<file path="config.mk">
export PLATFORM = ihp-sg13g2
export DESIGN_NAME = mem_access_unit
export DESIGN_NICKNAME = d
export VERILOG_FILES = /design/src/rtl/mem_access_pkg.sv /design/src/rtl/mem_access_unit_lane_align.sv /design/src/rtl/mem_access_unit.sv
export SDC_FILE = /design/constraint.sdc
export NUM_CORES = 1
export LEC_CHECK = 0
export ABC_AREA = 1
export BUFFER_PORTS_ARGS = -buffer_cell sg13g2_buf_4
export CORE_ASPECT_RATIO = 1.25
export CORE_MARGIN = 22
export CORE_UTILIZATION = 35
export DETAILED_ROUTE_END_ITERATION = 10
export HOLD_SLACK_MARGIN = 0.06
export SETUP_SLACK_MARGIN = 0.5
export SYNTH_ARGS = -nofsm -noshare
export SYNTH_HDL_FRONTEND = slang
export SYNTH_SLANG_ARGS = --single-unit
</file>
<file path="constraint.sdc">
create_clock -name clock -period 1.2 [get_ports clock]
set_input_delay 0.06 -clock clock [delete_from_list [all_inputs] [get_ports clock]]
set_output_delay 0.06 -clock clock [all_outputs]
set_load 0.005 [all_outputs]
</file>
<file path="src/rtl/mem_access_pkg.sv">
// Shared encodings for the load/store sequencer: access sizes, FSM states, memory geometry.
// Latency: n/a (types and constants only).
// Backpressure: n/a. Optional misalignment trap is enabled by MEM_ACCESS_MISALIGN_TRAP_EN.
package mem_access_pkg;

    localparam logic [1:0] SZ_BYTE = 2'b00;
    localparam logic [1:0] SZ_HALF = 2'b01;
    localparam logic [1:0] SZ_WORD = 2'b10;

    localparam int DM_WORDS   = 32;
    localparam int DM_IDX_LSB = 2;

    typedef enum logic [2:0] {
        ST_IDLE,
        ST_READ,
        ST_CAPTURE,
        ST_WRITE,
        ST_RESP
    } state_e;

    // A half needs addr[0]==0, a word (including size 11) needs addr[1:0]==0.
    function automatic logic is_misaligned(input logic [1:0] size, input logic [1:0] off);
        logic mis;
        mis = 1'b0;
        if (size == SZ_HALF) begin
            mis = off[0];
        end else if (size[1]) begin
            mis = (off != 2'b00);
        end
        return mis;
    endfunction

endpackage

</file>
<file path="src/rtl/mem_access_unit_lane_align.sv">
// Lane steering: extracts/extends a load lane from a memory word, or merges store data into it.
// Latency: purely combinational.
// Backpressure: none; outputs follow inputs.
module lane_align
    import mem_access_pkg::*;
(
    input  logic [1:0]  size_i,
    input  logic [1:0]  offset_i,
    input  logic        unsigned_i,
    input  logic [31:0] word_i,
    input  logic [31:0] wdata_i,
    output logic [31:0] load_o,
    output logic [31:0] merge_o
);

    logic [7:0]  byte_lane;
    logic [15:0] half_lane;
    logic        sign_bit;

    // Little-endian lane selection; halves only look at offset bit 1.
    always_comb begin
        byte_lane = word_i[7:0];
        case (offset_i)
            2'd1:    byte_lane = word_i[15:8];
            2'd2:    byte_lane = word_i[23:16];
            2'd3:    byte_lane = word_i[31:24];
            default: byte_lane = word_i[7:0];
        endcase
        half_lane = offset_i[1] ? word_i[31:16] : word_i[15:0];
    end

    // Load path: sign- or zero-extend the selected lane; size 11 behaves as a word.
    always_comb begin
        sign_bit = 1'b0;
        load_o   = word_i;
        case (size_i)
            SZ_BYTE: begin
                sign_bit = byte_lane[7] & ~unsigned_i;
                load_o   = {{24{sign_bit}}, byte_lane};
            end
            SZ_HALF: begin
                sign_bit = half_lane[15] & ~unsigned_i;
                load_o   = {{16{sign_bit}}, half_lane};
            end
            default: load_o = word_i;
        endcase
    end

    // Store path: drop the low bits of the store data into the addressed lane of the old word.
    always_comb begin
        merge_o = word_i;
        case (size_i)
            SZ_BYTE: begin
                case (offset_i)
                    2'd1:    merge_o[15:8]  = wdata_i[7:0];
                    2'd2:    merge_o[23:16] = wdata_i[7:0];
                    2'd3:    merge_o[31:24] = wdata_i[7:0];
                    default: merge_o[7:0]   = wdata_i[7:0];
                endcase
            end
            SZ_HALF: begin
                if (offset_i[1]) begin
                    merge_o[31:16] = wdata_i[15:0];
                end else begin
                    merge_o[15:0] = wdata_i[15:0];
                end
            end
            default: merge_o = wdata_i;
        endcase
    end

endmodule

</file>
<file path="src/rtl/mem_access_unit.sv">
// Load/store sequencer to a word-wide, registered-read data memory; sub-word stores do read-modify-write.
// Latency: load 3, word store 2, byte/half store 4 cycles from accept to rsp_valid (trap: 1).
// Backpressure: req_ready only in IDLE, busy otherwise. MEM_ACCESS_MISALIGN_TRAP_EN enables misalignment aborts.
module mem_access_unit
    import mem_access_pkg::*;
#(
    parameter int DATA_W = 32,
    parameter int IDX_W  = 5
) (
    input  logic              clock,
    input  logic              reset,
    input  logic              req_valid,
    output logic              req_ready,
    input  logic              req_write,
    input  logic [1:0]        req_size,
    input  logic              req_unsigned,
    input  logic [DATA_W-1:0] req_addr,
    input  logic [DATA_W-1:0] req_wdata,
    output logic              rsp_valid,
    output logic [DATA_W-1:0] rsp_rdata,
    output logic              rsp_misaligned,
    output logic              busy,
    output logic              dm_mem_write,
    output logic              dm_mem_read,
    output logic [DATA_W-1:0] dm_address,
    output logic [DATA_W-1:0] dm_write_data,
    input  logic [DATA_W-1:0] dm_result
);

    localparam int AW = IDX_W + DM_IDX_LSB;

    state_e            state_q, state_d;
    logic [AW-1:0]     addr_q;
    logic [1:0]        size_q;
    logic              uns_q;
    logic              write_q;
    logic [DATA_W-1:0] wdata_q;
    logic [DATA_W-1:0] wword_q;
    logic [DATA_W-1:0] rdata_q;
    logic [DATA_W-1:0] load_word;
    logic [DATA_W-1:0] merge_word;
    logic              accept;
    logic              trap;
    logic              unused_addr_hi;

    // Byte addresses wrap inside the memory; the high address bits have no effect.
    assign unused_addr_hi = ^req_addr[DATA_W-1:AW];

    assign accept = (state_q == ST_IDLE) && req_valid;

`ifdef MEM_ACCESS_MISALIGN_TRAP_EN
    assign trap = is_misaligned(req_size, req_addr[1:0]);
`else
    assign trap = 1'b0;
`endif

    lane_align u_lane_align (
        .size_i     (size_q),
        .offset_i   (addr_q[1:0]),
        .unsigned_i (uns_q),
        .word_i     (dm_result),
        .wdata_i    (wdata_q),
        .load_o     (load_word),
        .merge_o    (merge_word)
    );

    // State register.
    always_ff @(posedge clock) begin
        if (!reset) begin
            state_q <= ST_IDLE;
        end else begin
            state_q <= state_d;
        end
    end

    // Next-state: word stores skip the read, misaligned accesses go straight to the response.
    always_comb begin
        state_d = state_q;
        case (state_q)
            ST_IDLE: begin
                if (req_valid) begin
                    if (trap) begin
                        state_d = ST_RESP;
                    end else if (req_write && req_size[1]) begin
                        state_d = ST_WRITE;
                    end else begin
                        state_d = ST_READ;
                    end
                end
            end
            ST_READ:    state_d = ST_CAPTURE;
            ST_CAPTURE: state_d = write_q ? ST_WRITE : ST_RESP;
            ST_WRITE:   state_d = ST_RESP;
            ST_RESP:    state_d = ST_IDLE;
            default:    state_d = ST_IDLE;
        endcase
    end

    // Outputs decoded from state; strobes are mutually exclusive by construction.
    always_comb begin
        req_ready    = 1'b0;
        dm_mem_read  = 1'b0;
        dm_mem_write = 1'b0;
        rsp_valid    = 1'b0;
        case (state_q)
            ST_IDLE:  req_ready    = 1'b1;
            ST_READ:  dm_mem_read  = 1'b1;
            ST_WRITE: dm_mem_write = 1'b1;
            ST_RESP:  rsp_valid    = 1'b1;
            default:  req_ready    = 1'b0;
        endcase
    end

    assign busy          = !req_ready;
    assign dm_address    = {{(DATA_W-IDX_W){1'b0}}, addr_q[AW-1:DM_IDX_LSB]};
    assign dm_write_data = wword_q;
    assign rsp_rdata     = rdata_q;

    // Request latch, write-word build and response data; rdata only changes on entry to RESP.
    always_ff @(posedge clock) begin
        if (!reset) begin
            addr_q  <= '0;
            size_q  <= SZ_BYTE;
            uns_q   <= 1'b0;
            write_q <= 1'b0;
            wdata_q <= '0;
            wword_q <= '0;
            rdata_q <= '0;
        end else begin
            if (accept) begin
                addr_q  <= req_addr[AW-1:0];
                size_q  <= req_size;
                uns_q   <= req_unsigned;
                write_q <= req_write;
                wdata_q <= req_wdata;
                if (trap) begin
                    rdata_q <= '0;
                end else if (req_write && req_size[1]) begin
                    wword_q <= req_wdata;
                end
            end
            if (state_q == ST_CAPTURE) begin
                if (write_q) begin
                    wword_q <= merge_word;
                end else begin
                    rdata_q <= load_word;
                end
            end
            if (state_q == ST_WRITE) begin
                rdata_q <= '0;
            end
        end
    end

`ifdef MEM_ACCESS_MISALIGN_TRAP_EN
    logic mis_q;

    // Misalignment flag, set by a trapped accept and cleared by any normal completion.
    always_ff @(posedge clock) begin
        if (!reset) begin
            mis_q <= 1'b0;
        end else if (accept && trap) begin
            mis_q <= 1'b1;
        end else if ((state_q == ST_WRITE) || ((state_q == ST_CAPTURE) && !write_q)) begin
            mis_q <= 1'b0;
        end
    end

    assign rsp_misaligned = mis_q;
`else
    assign rsp_misaligned = 1'b0;
`endif

endmodule

</file>
==> results of run 1 <==
[synthesized netlist by cell type]
library cell,count,area share
a21oi_1,117,0.092
a21oi_2,1,0.0013
a221oi_1,8,0.010
a22oi_1,10,0.0094
and2_1,1,0.00078
and3_1,8,0.0088
buf_1,62,0.039
buf_2,18,0.014
buf_4,6,0.0075
buf_8,4,0.0081
dfrbpq_1,110,0.47
inv_1,83,0.039
inv_2,3,0.0019
nand2_1,83,0.052
nand2_2,7,0.0066
nand2b_1,18,0.014
nand3_1,59,0.046
nor2_1,77,0.048
nor2_2,25,0.024
nor2b_1,7,0.0055
nor3_1,3,0.0024
o21ai_1,131,0.10
or2_1,1,0.00078
tiehi,1,0.00063
tielo,1,0.00063
[where the power goes]
group          switching [mW]  internal (mW)
clock                    1.14           2.13
combinational            1.61           1.96
sequential              0.223           5.67
total                    2.98           9.75
[timing repair]
action | in CTS | in global routing
gates resized for setup | 179 | 107
setup buffers | 51 | 24
setup endpoints to repair | 116 | 165
endpoints found under the hold margin | 91 | 3
pin swaps | 46 | 52
gates cloned | 0 | 0
hold buffers | 72 | 4
[worst max-delay path, cell delays in order, from the launching register on]
cell      delay (ns)
dfrbpq_2        0.19
nor2_2          0.09
nand3_1         0.14
buf_8           0.14
nand2_2         0.06
buf_8           0.11
buf_16          0.09
o21ai_1         0.08
a21oi_1         0.09
[cell families (layout without fill, tap and decap cells)]
group | after synthesis | count (layout)
AOI/OAI and AO/OA | 267 | 267
buffers and inverters | 176 | 530
DFF | 110 | 110
other | 2 | 138
and+or+nand+nor | 289 | 289
[cell type report]
type	count	area [µm²]	area share
timing repair buffer	412	6390	0.327
sequential	110	5480	0.281
multi-input combinational	556	5260	0.270
tie	138	1000	0.0513
clock buffer	30	844	0.0432
inverter	86	541	0.0277
clock inverter	2	10.9	0.000557
[how the worst max path moves through the flow]
| stage | start | end | depth (start not counted) |
|---|---|---|---|
| finish | state_q[2] | dm_write_data[6] | 8 |
| CTS | state_q[2] | dm_write_data[30] | 8 |
| global route | state_q[2] | dm_write_data[6] | 8 |
| global placement | addr_q[1] | rsp_rdata[24] | 10 |
| detailed placement | size_q[1] | rsp_rdata[13] | 6 |
| floorplan | size_q[0] | rsp_rdata[21] | 10 |
[registers in the layout (all words and copies together), names as in the netlist]
signal and count:
size_q 2, addr_q 7, rsp_rdata 32, uns_q 1, write_q 1, wdata_q 32, dm_write_data 32, state_q 3
[stage by stage]
stage	power, mW	util	instance area, µm²	setup WS (ns)	hold slack, ns
floorplan	7.31	-	13100	0.181	0.160
global placement	8.10	0.465	15100	0.0721	0.224
detailed placement	8.15	0.465	15100	0.0204	0.227
CTS	12.4	0.577	18800	0.125	0.0606
global route	13.2	0.601	19500	0.000248	0.0663
finish	12.7	0.601	19500	0.0866	0.0839
[layer usage]
layer   GRT usage  share of wire
Metal2      0.242           0.54
Metal3      0.133           0.41
Metal4    0.00189          0.052
Metal5   0.000344         0.0012
==> flow_metrics.env, run 1 <==
export IMPL_port_buffers=151
export IMPL_power_density_nw_per_um2=652
export IMPL_grt_start_max_net_pins=17
export IMPL_cts_made_buffers=17
export IMPL_ff2ff_setup_slack_ns=0.09
export IMPL_layout_common_cells="buf_4, o21ai_1, tiehi, buf_1, a21oi_1"
export IMPL_aggregate_routed_wire_length_mm=36.3
export IMPL_start_util=0.356
export IMPL_dp_cells=1151
export IMPL_routed_via_count=7218
export IMPL_rsz0062_at_grt="true"
export IMPL_hp_start="dm_result[30]"
export IMPL_max_slew_margin=0.910
export IMPL_yosysWarningCount=1
export IMPL_regToRegStartpoint="state_q[2]"
export IMPL_synthSimpleGateAreaFrac=0.209
export IMPL_place_gp_congestion=0.536
export IMPL_grtUsageTotal=0.0914
export IMPL_finalHoldViolCount=0
export IMPL_clock_sink_count=110
export IMPL_antenna_diode_count=0
export IMPL_tightestPinTransition_ns=0.225
export IMPL_critical_path_class="reg2reg"
export IMPL_max_clock_freq_mhz=898
export IMPL_drt_wirelength_per_cell_um=27.2
export IMPL_timing_max_transition_violations_final=0
export IMPL_number_of_tapcells=0
export IMPL_final_setup_tns_ns=0
export IMPL_pin_count=205
export IMPL_yosys_register_bits=110
export IMPL_grt_pass1_vias=6991
export IMPL_synth_compound_area_frac=0.215
export IMPL_proportion_of_layout_cells_with_a_drive_suffix_above_1=0.331
export IMPL_antenna_violations_before_repair=0
export IMPL_synth_xor_area_share=0
export IMPL_reg2reg_depth=8
export IMPL_crit_path_end_kind="flop"
export IMPL_irDropWorstVdd_v=0.00850
export IMPL_violations="max-fanout violations"
export IMPL_crit_required_ns=1.38
export IMPL_cts_buffer_depth=2
export IMPL_drc=0
export IMPL_synth_sequential_area_ratio=0.465
export IMPL_timing_hold_worst_endpoint="rsp_rdata[6]"
export IMPL_core_area_um2=32500
export IMPL_grt_pass1_wl_mm=51.3
export IMPL_fin_cells=1334
export IMPL_cts_root_buffer="buf_8"
export IMPL_power_static_leakage_nw=1010
export IMPL_finalCritPeriodShare=0.928
export IMPL_setup_worst_path_start_class="flop"
export IMPL_synth_mux_area_frac=0
export IMPL_ant_nets=0
export IMPL_worstPathMaxFanout=8
export IMPL_fanout_violations=1
export IMPL_clock_skew_final_ns=0.00514
export IMPL_min_path_cells=4
export IMPL_synth_comb_area_leader="compound AO/OA/AOI/OAI gates"
export IMPL_drv_cap=0
export IMPL_hold_class="in2reg"
export IMPL_die_x_um=207
export IMPL_fin_crit_ns=1.11
export IMPL_global_route_overflow_total=0
export IMPL_wl_metal3_mm=14.9
export IMPL_status="finished with violations"
export IMPL_postSynthCellCount=844
export IMPL_dp_hpwl_mm=27.2
export IMPL_r2r_end="dm_write_data[6]"
export IMPL_area_delta_synth_final_pct=68.7
export IMPL_clk_transition_reported_paths_ns=0.03
export IMPL_setup_viol=0
export IMPL_mostFrequentLayoutCell="buf_4"
export IMPL_crit_arrival_ns=1.29
export IMPL_route_layer_metal2_wl_mm=19.5
export IMPL_placementRows=53
export IMPL_fillerInstances=1675
export IMPL_detail_route_vias_per_cell=5.41
export IMPL_synth_distinct_cells=25
export IMPL_drt_pass1_iterations=5
export IMPL_syn_cell_area_um2=11600
export IMPL_post_synthesis_area_per_instance_um2=13.7
export IMPL_metal4_wl_post_dr_mm=1.87
export IMPL_tritoncts="built"
export IMPL_design_final_nets=1424
export IMPL_htreeDepth=4
export IMPL_clkLatencyLatePin_ns=0.31
export IMPL_drtIter0Drc=424
export IMPL_floorplan_die_area_um2=51100
export IMPL_die_height_um=247
No activity file was read; power rests on OpenSTA's default activity.
==> run 2, diff against run 1 <==
==> constraint.sdc (replaced) <==
create_clock -name clock -period 1.2 [get_ports clock]
set_input_delay 0.24 -clock clock [delete_from_list [all_inputs] [get_ports clock]]
set_output_delay 0.24 -clock clock [all_outputs]
set_load 0.005 [all_outputs]
==> flow_metrics.env, run 2 (synthesized netlist as in run 1, its figures left out) <==
export IMPL_final_setup_tns_ns=0
export IMPL_htreeDepth=4
export IMPL_critPathBufInv=4
export IMPL_antenna_diode_count=0
export IMPL_fillerInstances=1737
export IMPL_place_gp_congestion=0.541
export IMPL_pin_count=205
export IMPL_die_height_um=247
export IMPL_grt_pass1_wl_mm=49.3
export IMPL_fin_crit_ns=1.17
export IMPL_drt_wirelength_per_cell_um=26.6
export IMPL_clkLatencyLatePin_ns=0.31
export IMPL_detail_route_vias_per_cell=5.28
export IMPL_finalHoldViolCount=0
export IMPL_aggregate_routed_wire_length_mm=34.6
export IMPL_total_power_mw=12.7
export IMPL_crit_path_end_kind="flop"
export IMPL_clk_transition_reported_paths_ns=0.03
export IMPL_irDropWorstVdd_v=0.0205
export IMPL_postCtsHoldBufs=0
export IMPL_power_static_leakage_nw=1020
export IMPL_fin_cells=1301
export IMPL_drc=0
export IMPL_global_route_overflow_total=0
export IMPL_dp_hpwl_mm=26.7
export IMPL_setup_worst_path_start_class="flop"
export IMPL_grtUsageTotal=0.0876
export IMPL_finalHoldWorstSlack_ns=0.0995
export IMPL_core_area_um2=32500
export IMPL_area_delta_synth_final_pct=65.4
export IMPL_hold_class="in2reg"
export IMPL_register_area_um2=5520
export IMPL_tritoncts="built"
export IMPL_crit_slowest_cell="dfrbpq_1"
export IMPL_proportion_of_layout_cells_with_a_drive_suffix_above_1=0.334
export IMPL_floorplan_die_area_um2=51100
export IMPL_critPathTopFamily="buffers and inverters"
export IMPL_crit_required_ns=1.38
export IMPL_ff2ff_setup_slack_ns=0.03
export IMPL_cts_buffer_depth=2
export IMPL_port_buffers=151
export IMPL_rsz0062_at_grt="true"
export IMPL_power_density_nw_per_um2=665
export IMPL_worstPathMaxFanout=8
export IMPL_fanout_violations=1
export IMPL_tightestPinTransition_ns=0.187
export IMPL_critical_path_class="reg2reg"
export IMPL_antenna_violations_before_repair=0
export IMPL_routed_via_count=6873
export IMPL_multi_input_comb_area_um2=5190
export IMPL_setup_viol=0
export IMPL_crit_path_cell_trace="nor2_2, nand3_1, buf_1, buf_2, nand2_2, buf_8, buf_16, o21ai_1, a21oi_1"
export IMPL_dp_cells=1144
export IMPL_grt_start_max_net_pins=17
export IMPL_number_of_tapcells=0
export IMPL_drtIter0Drc=361
export IMPL_violations="max-fanout violations"
export IMPL_die_x_um=207
export IMPL_cts_root_buffer="buf_8"
export IMPL_clock_skew_final_ns=0.0104
export IMPL_status="finished with violations"
export IMPL_start_util=0.356
export IMPL_finalCritPeriodShare=0.973
export IMPL_grt_pass1_vias=6728
export IMPL_design_final_nets=1393
export IMPL_max_slew_margin=0.925
export IMPL_crit_arrival_ns=1.34
export IMPL_cts_made_buffers=17
export IMPL_delay_of_the_slowest_cell_on_the_worst_path_ns=0.18
export IMPL_placementRows=53
export IMPL_timing_max_transition_violations_final=0
export IMPL_max_clock_freq_mhz=856
export IMPL_ant_nets=0
export IMPL_drv_cap=0
export IMPL_mostFrequentLayoutCell="buf_1"
export IMPL_layout_common_cells="buf_1, o21ai_1, buf_8, tiehi, a21oi_1"
export IMPL_drt_pass1_iterations=5
export IMPL_clock_sink_count=110
## run 2: cell type report
class	count	area share
clock inverters	2	0.000568
inverters	86	0.0276
flip-flops and latches	110	0.288
clock buffers	28	0.0433
tie cells	138	0.0523
repair buffers	381	0.317
multi-input cells	556	0.271
## run 2: worst register-to-register path, stage by stage, from the launching register on
cell and delay (ns):
dfrbpq_1 0.18, nor2_2 0.09, nand3_1 0.18, buf_1 0.12, buf_2 0.08, nand2_2 0.05
buf_8 0.11, buf_16 0.08, o21ai_1 0.06, a21oi_1 0.08
## run 2: worst paths after layout
kind | start | end | cells past startpoint
worst max-delay path | state_q[0] | dm_write_data[0] | 9
worst min-delay path | req_wdata[19] | wdata_q[19] | 3
worst max register to register | state_q[0] | dm_write_data[0] | 9
worst min register to register | wdata_q[27] | wdata_q[27] | 2
## run 2: through the flow
| stage | util | area (µm²) | setup slack (ns) |
|---|---|---|---|
| after floorplan | - | 13100 | 0.181 |
| after global placement | 0.464 | 15100 | 0.0279 |
| after detailed placement | 0.464 | 15100 | 0.0000744 |
| after CTS | 0.567 | 18400 | 0.0488 |
| after global routing | 0.589 | 19200 | -0.0222 |
| final | 0.589 | 19200 | 0.0323 |
## run 2: layer usage
layer   GRT usage  vias to the layer above  wire length, µm
Metal1          -                     3627                -
Metal2      0.226                     3024            18500
Metal3      0.134                      217            14500
Metal4   0.000171                        5             1520
Metal5          0                        -               33
## run 2: report_power, final
group | total [mW] | internal [mW] | switching [mW]
clock network | 3.22 | 2.11 | 1.11
registers | 5.93 | 5.69 | 0.245
logic | 3.58 | 2.03 | 1.55
total | 12.7 | 9.82 | 2.91
## run 2: timing repair
item | in CTS | in global routing
pin swaps | 57 | 47
setup buffers | 95 | 32
resized for setup | 265 | 57
setup endpoints to repair | 184 | 184
==> run 3, diff against run 2 <==
--- a/config.mk
+++ b/config.mk
@@ -5,7 +5,7 @@
 export SDC_FILE = /design/constraint.sdc
 export NUM_CORES = 1
 export LEC_CHECK = 0
-export ABC_AREA = 1
+export ABC_AREA = 0
 export BUFFER_PORTS_ARGS = -buffer_cell sg13g2_buf_4
 export CORE_ASPECT_RATIO = 1.25
 export CORE_MARGIN = 22
==> constraint.sdc (replaced) <==
create_clock -name clock -period 1.2 [get_ports clock]
set_input_delay 0.24 -clock clock [delete_from_list [all_inputs] [get_ports clock]]
set_output_delay 0.24 -clock clock [all_outputs]
set_load 0.01 [all_outputs]
==> flow_metrics.env, run 3 <==
export IMPL_status="finished with violations"
export IMPL_violations="max-fanout violations"
export IMPL_hold_class="in2reg"
export IMPL_drc=0
export IMPL_fin_crit_ns=1.19
export IMPL_post_synthesis_area_per_instance_um2=15.4
export IMPL_fillerInstances=1720
export IMPL_core_area_um2=32600
export IMPL_antenna_violations_before_repair=0
export IMPL_finalHoldViolCount=0
export IMPL_clock_skew_final_ns=0.00724
export IMPL_crit_required_ns=1.33
export IMPL_crit_slowest_cell="dfrbpq_2"
export IMPL_delay_of_the_slowest_cell_on_the_worst_path_ns=0.20
export IMPL_dp_hpwl_mm=26.1
export IMPL_synth_area_leader_cell="dfrbpq_1"
export IMPL_route_layer_metal2_wl_mm=18.3
export IMPL_final_setup_tns_ns=0
export IMPL_drt_wirelength_per_cell_um=28.2
export IMPL_synth_distinct_cells=34
export IMPL_drt_pass1_iterations=5
export IMPL_setup_worst_path_start_class="flop"
export IMPL_pin_count=205
export IMPL_cts_root_buffer="buf_8"
export IMPL_cts_made_buffers=17
export IMPL_proportion_of_layout_cells_with_a_drive_suffix_above_1=0.377
export IMPL_clock_sink_count=110
export IMPL_total_power_mw=10.6
export IMPL_regToRegStartpoint="state_q[0]"
export IMPL_timing_max_transition_violations_final=0
export IMPL_port_buffers=151
export IMPL_global_route_overflow_total=0
export IMPL_crit_path_end_kind="flop"
export IMPL_crit_arrival_ns=1.32
export IMPL_power_frac_comb=0.184
export IMPL_postCtsHoldBufs=0
export IMPL_ant_nets=0
export IMPL_clk_transition_reported_paths_ns=0.03
export IMPL_power_share_switching=0.200
export IMPL_floorplan_die_area_um2=51300
export IMPL_power_density_nw_per_um2=566
export IMPL_share_clk_of_total_power=0.304
export IMPL_reg2reg_depth=8
export IMPL_p_sw_mw=2.12
export IMPL_yosysWarningCount=1
export IMPL_max_clock_freq_mhz=842
export IMPL_grtUsageTotal=0.0860
export IMPL_syn_cell_area_um2=11600
export IMPL_synth_top_cells_by_count="nand2_1, dfrbpq_1, a21oi_1"
export IMPL_grt_start_max_net_pins=17
export IMPL_intPower_mw=8.49
export IMPL_aggregate_routed_wire_length_mm=34.4
export IMPL_tritoncts="built"
export IMPL_area_delta_synth_final_pct=61.1
export IMPL_antenna_diode_count=0
export IMPL_cts_buffer_depth=2
export IMPL_max_slew_margin=0.914
export IMPL_place_gp_congestion=0.532
export IMPL_worstSetupStartpoint="state_q[0]"
export IMPL_yosys_register_bits=110
export IMPL_synthDominantCellAreaShare=0.463
export IMPL_wl_metal3_mm=14.3
export IMPL_metal4_wl_post_dr_mm=1.69
export IMPL_routed_via_count=6758
export IMPL_critical_path_class="reg2reg"
export IMPL_finish_utilization=0.575
export IMPL_start_util=0.357
export IMPL_setup_viol=0
export IMPL_drtIter0Drc=418
export IMPL_die_x_um=207
export IMPL_r2r_end="dm_write_data[4]"
export IMPL_detail_route_vias_per_cell=5.54
export IMPL_ff2ff_setup_slack_ns=0.01
export IMPL_synth_sequential_area_ratio=0.463
export IMPL_design_final_nets=1311
export IMPL_die_height_um=248
export IMPL_pwr_share_seq=0.512
export IMPL_tightestPinTransition_ns=0.217
export IMPL_synthMostInstantiatedCell="nand2_1"
export IMPL_grt_pass1_wl_mm=49.2
export IMPL_drv_cap=0
export IMPL_placementRows=53
export IMPL_crit_path_end="dm_write_data[4]"
export IMPL_htreeDepth=4
export IMPL_rsz0062_at_grt="true"
export IMPL_mostFrequentLayoutCell="buf_1"
export IMPL_postSynth_topFlopCell="dfrbpq_1"
export IMPL_worstPathMaxFanout=6
export IMPL_clkLatencyLatePin_ns=0.30
export IMPL_postSynthCellCount=757
export IMPL_finalCritPeriodShare=0.990
export IMPL_power_static_leakage_nw=1050
export IMPL_number_of_tapcells=0
export IMPL_layout_common_cells="buf_1, tiehi, nand2_1, buf_8, buf_4"
export IMPL_grt_pass1_vias=6867
export IMPL_irDropWorstVdd_v=0.0159
export IMPL_fanout_violations=1
export IMPL_crit_path_cell_trace="nor2_2, nand2b_2, inv_4, and2_2, buf_1, buf_8, a21oi_2, a221oi_1"
export IMPL_synth_top_cells_by_area="dfrbpq_1, nand2_1, a221oi_1"
run 3: worst min-delay path by stage:
stage	start	endpoint	slack, ns	cells past startpoint
after detailed placement	wdata_q[29]	wdata_q[29]	0.29	2
final	reset	state_q[2]	0.11	3
after global placement	wdata_q[25]	wdata_q[25]	0.28	2
after floorplan	addr_q[6]	addr_q[6]	0.28	2
after global routing	req_addr[3]	addr_q[3]	0.08	3
after CTS	req_wdata[6]	wdata_q[6]	0.08	3
run 3: layer usage:
metal,GRT usage,part of all wire
Metal2,0.216,0.53
Metal3,0.131,0.42
Metal4,0.00538,0.049
Metal5,0,0
run 3: per-stage QoR:
stage,cell area [µm²],setup WS (ns),cells,hold WS [ns]
3_5_place_dp,14700,0.0165,1051,0.288
6_report,18700,0.0119,1220,0.108
2_1_floorplan,12800,0.197,893,0.275
3_3_place_gp,14700,0.0489,1051,0.283
4_1_cts,18000,0.113,1185,0.0784
5_1_grt,18700,-0.0262,1220,0.0824
run 3: cell families after synthesis:
family                 synth area share
other                           0.00125
multiplexers                     0.0187
AO/OA/AOI/OAI                     0.245
buffers and inverters             0.132
flip-flops                        0.463
AND/OR/NAND/NOR                   0.140
run 3: power by group through the flow:
stage	clock (mW)	combinational, mW	sequential, mW
after global routing	3.41	2.11	5.44
after global placement	0	1.30	5.41
after floorplan	0	0.805	5.39
final	3.23	1.95	5.43
after CTS	3.28	1.76	5.43
after detailed placement	0	1.31	5.42
run 3: critical path, delay by kind of cell (launching register included):
kind	cells	cell delay [ns]
simple gates	3	0.34
buf+inv	3	0.23
flops	1	0.20
compound gates	2	0.24
run 3: area by class of cell:
type / count / area [µm²] / area share
Clock buffer: 29 / 836 / 0.0446
Sequential cell: 110 / 5520 / 0.295
Clock inverter: 2 / 10.9 / 0.000581
Timing Repair Buffer: 395 / 5750 / 0.307
Tie cell: 138 / 1000 / 0.0534
Inverter: 77 / 428 / 0.0228
Multi-Input combinational cell: 469 / 5190 / 0.277
run 3: repair_timing:
| item | 4_1_cts | 5_1_grt |
|---|---|---|
| gates resized for setup | 291 | 65 |
| setup endpoints to repair | 183 | 183 |
| pin swaps | 94 | 45 |
| setup buffers | 103 | 35 |
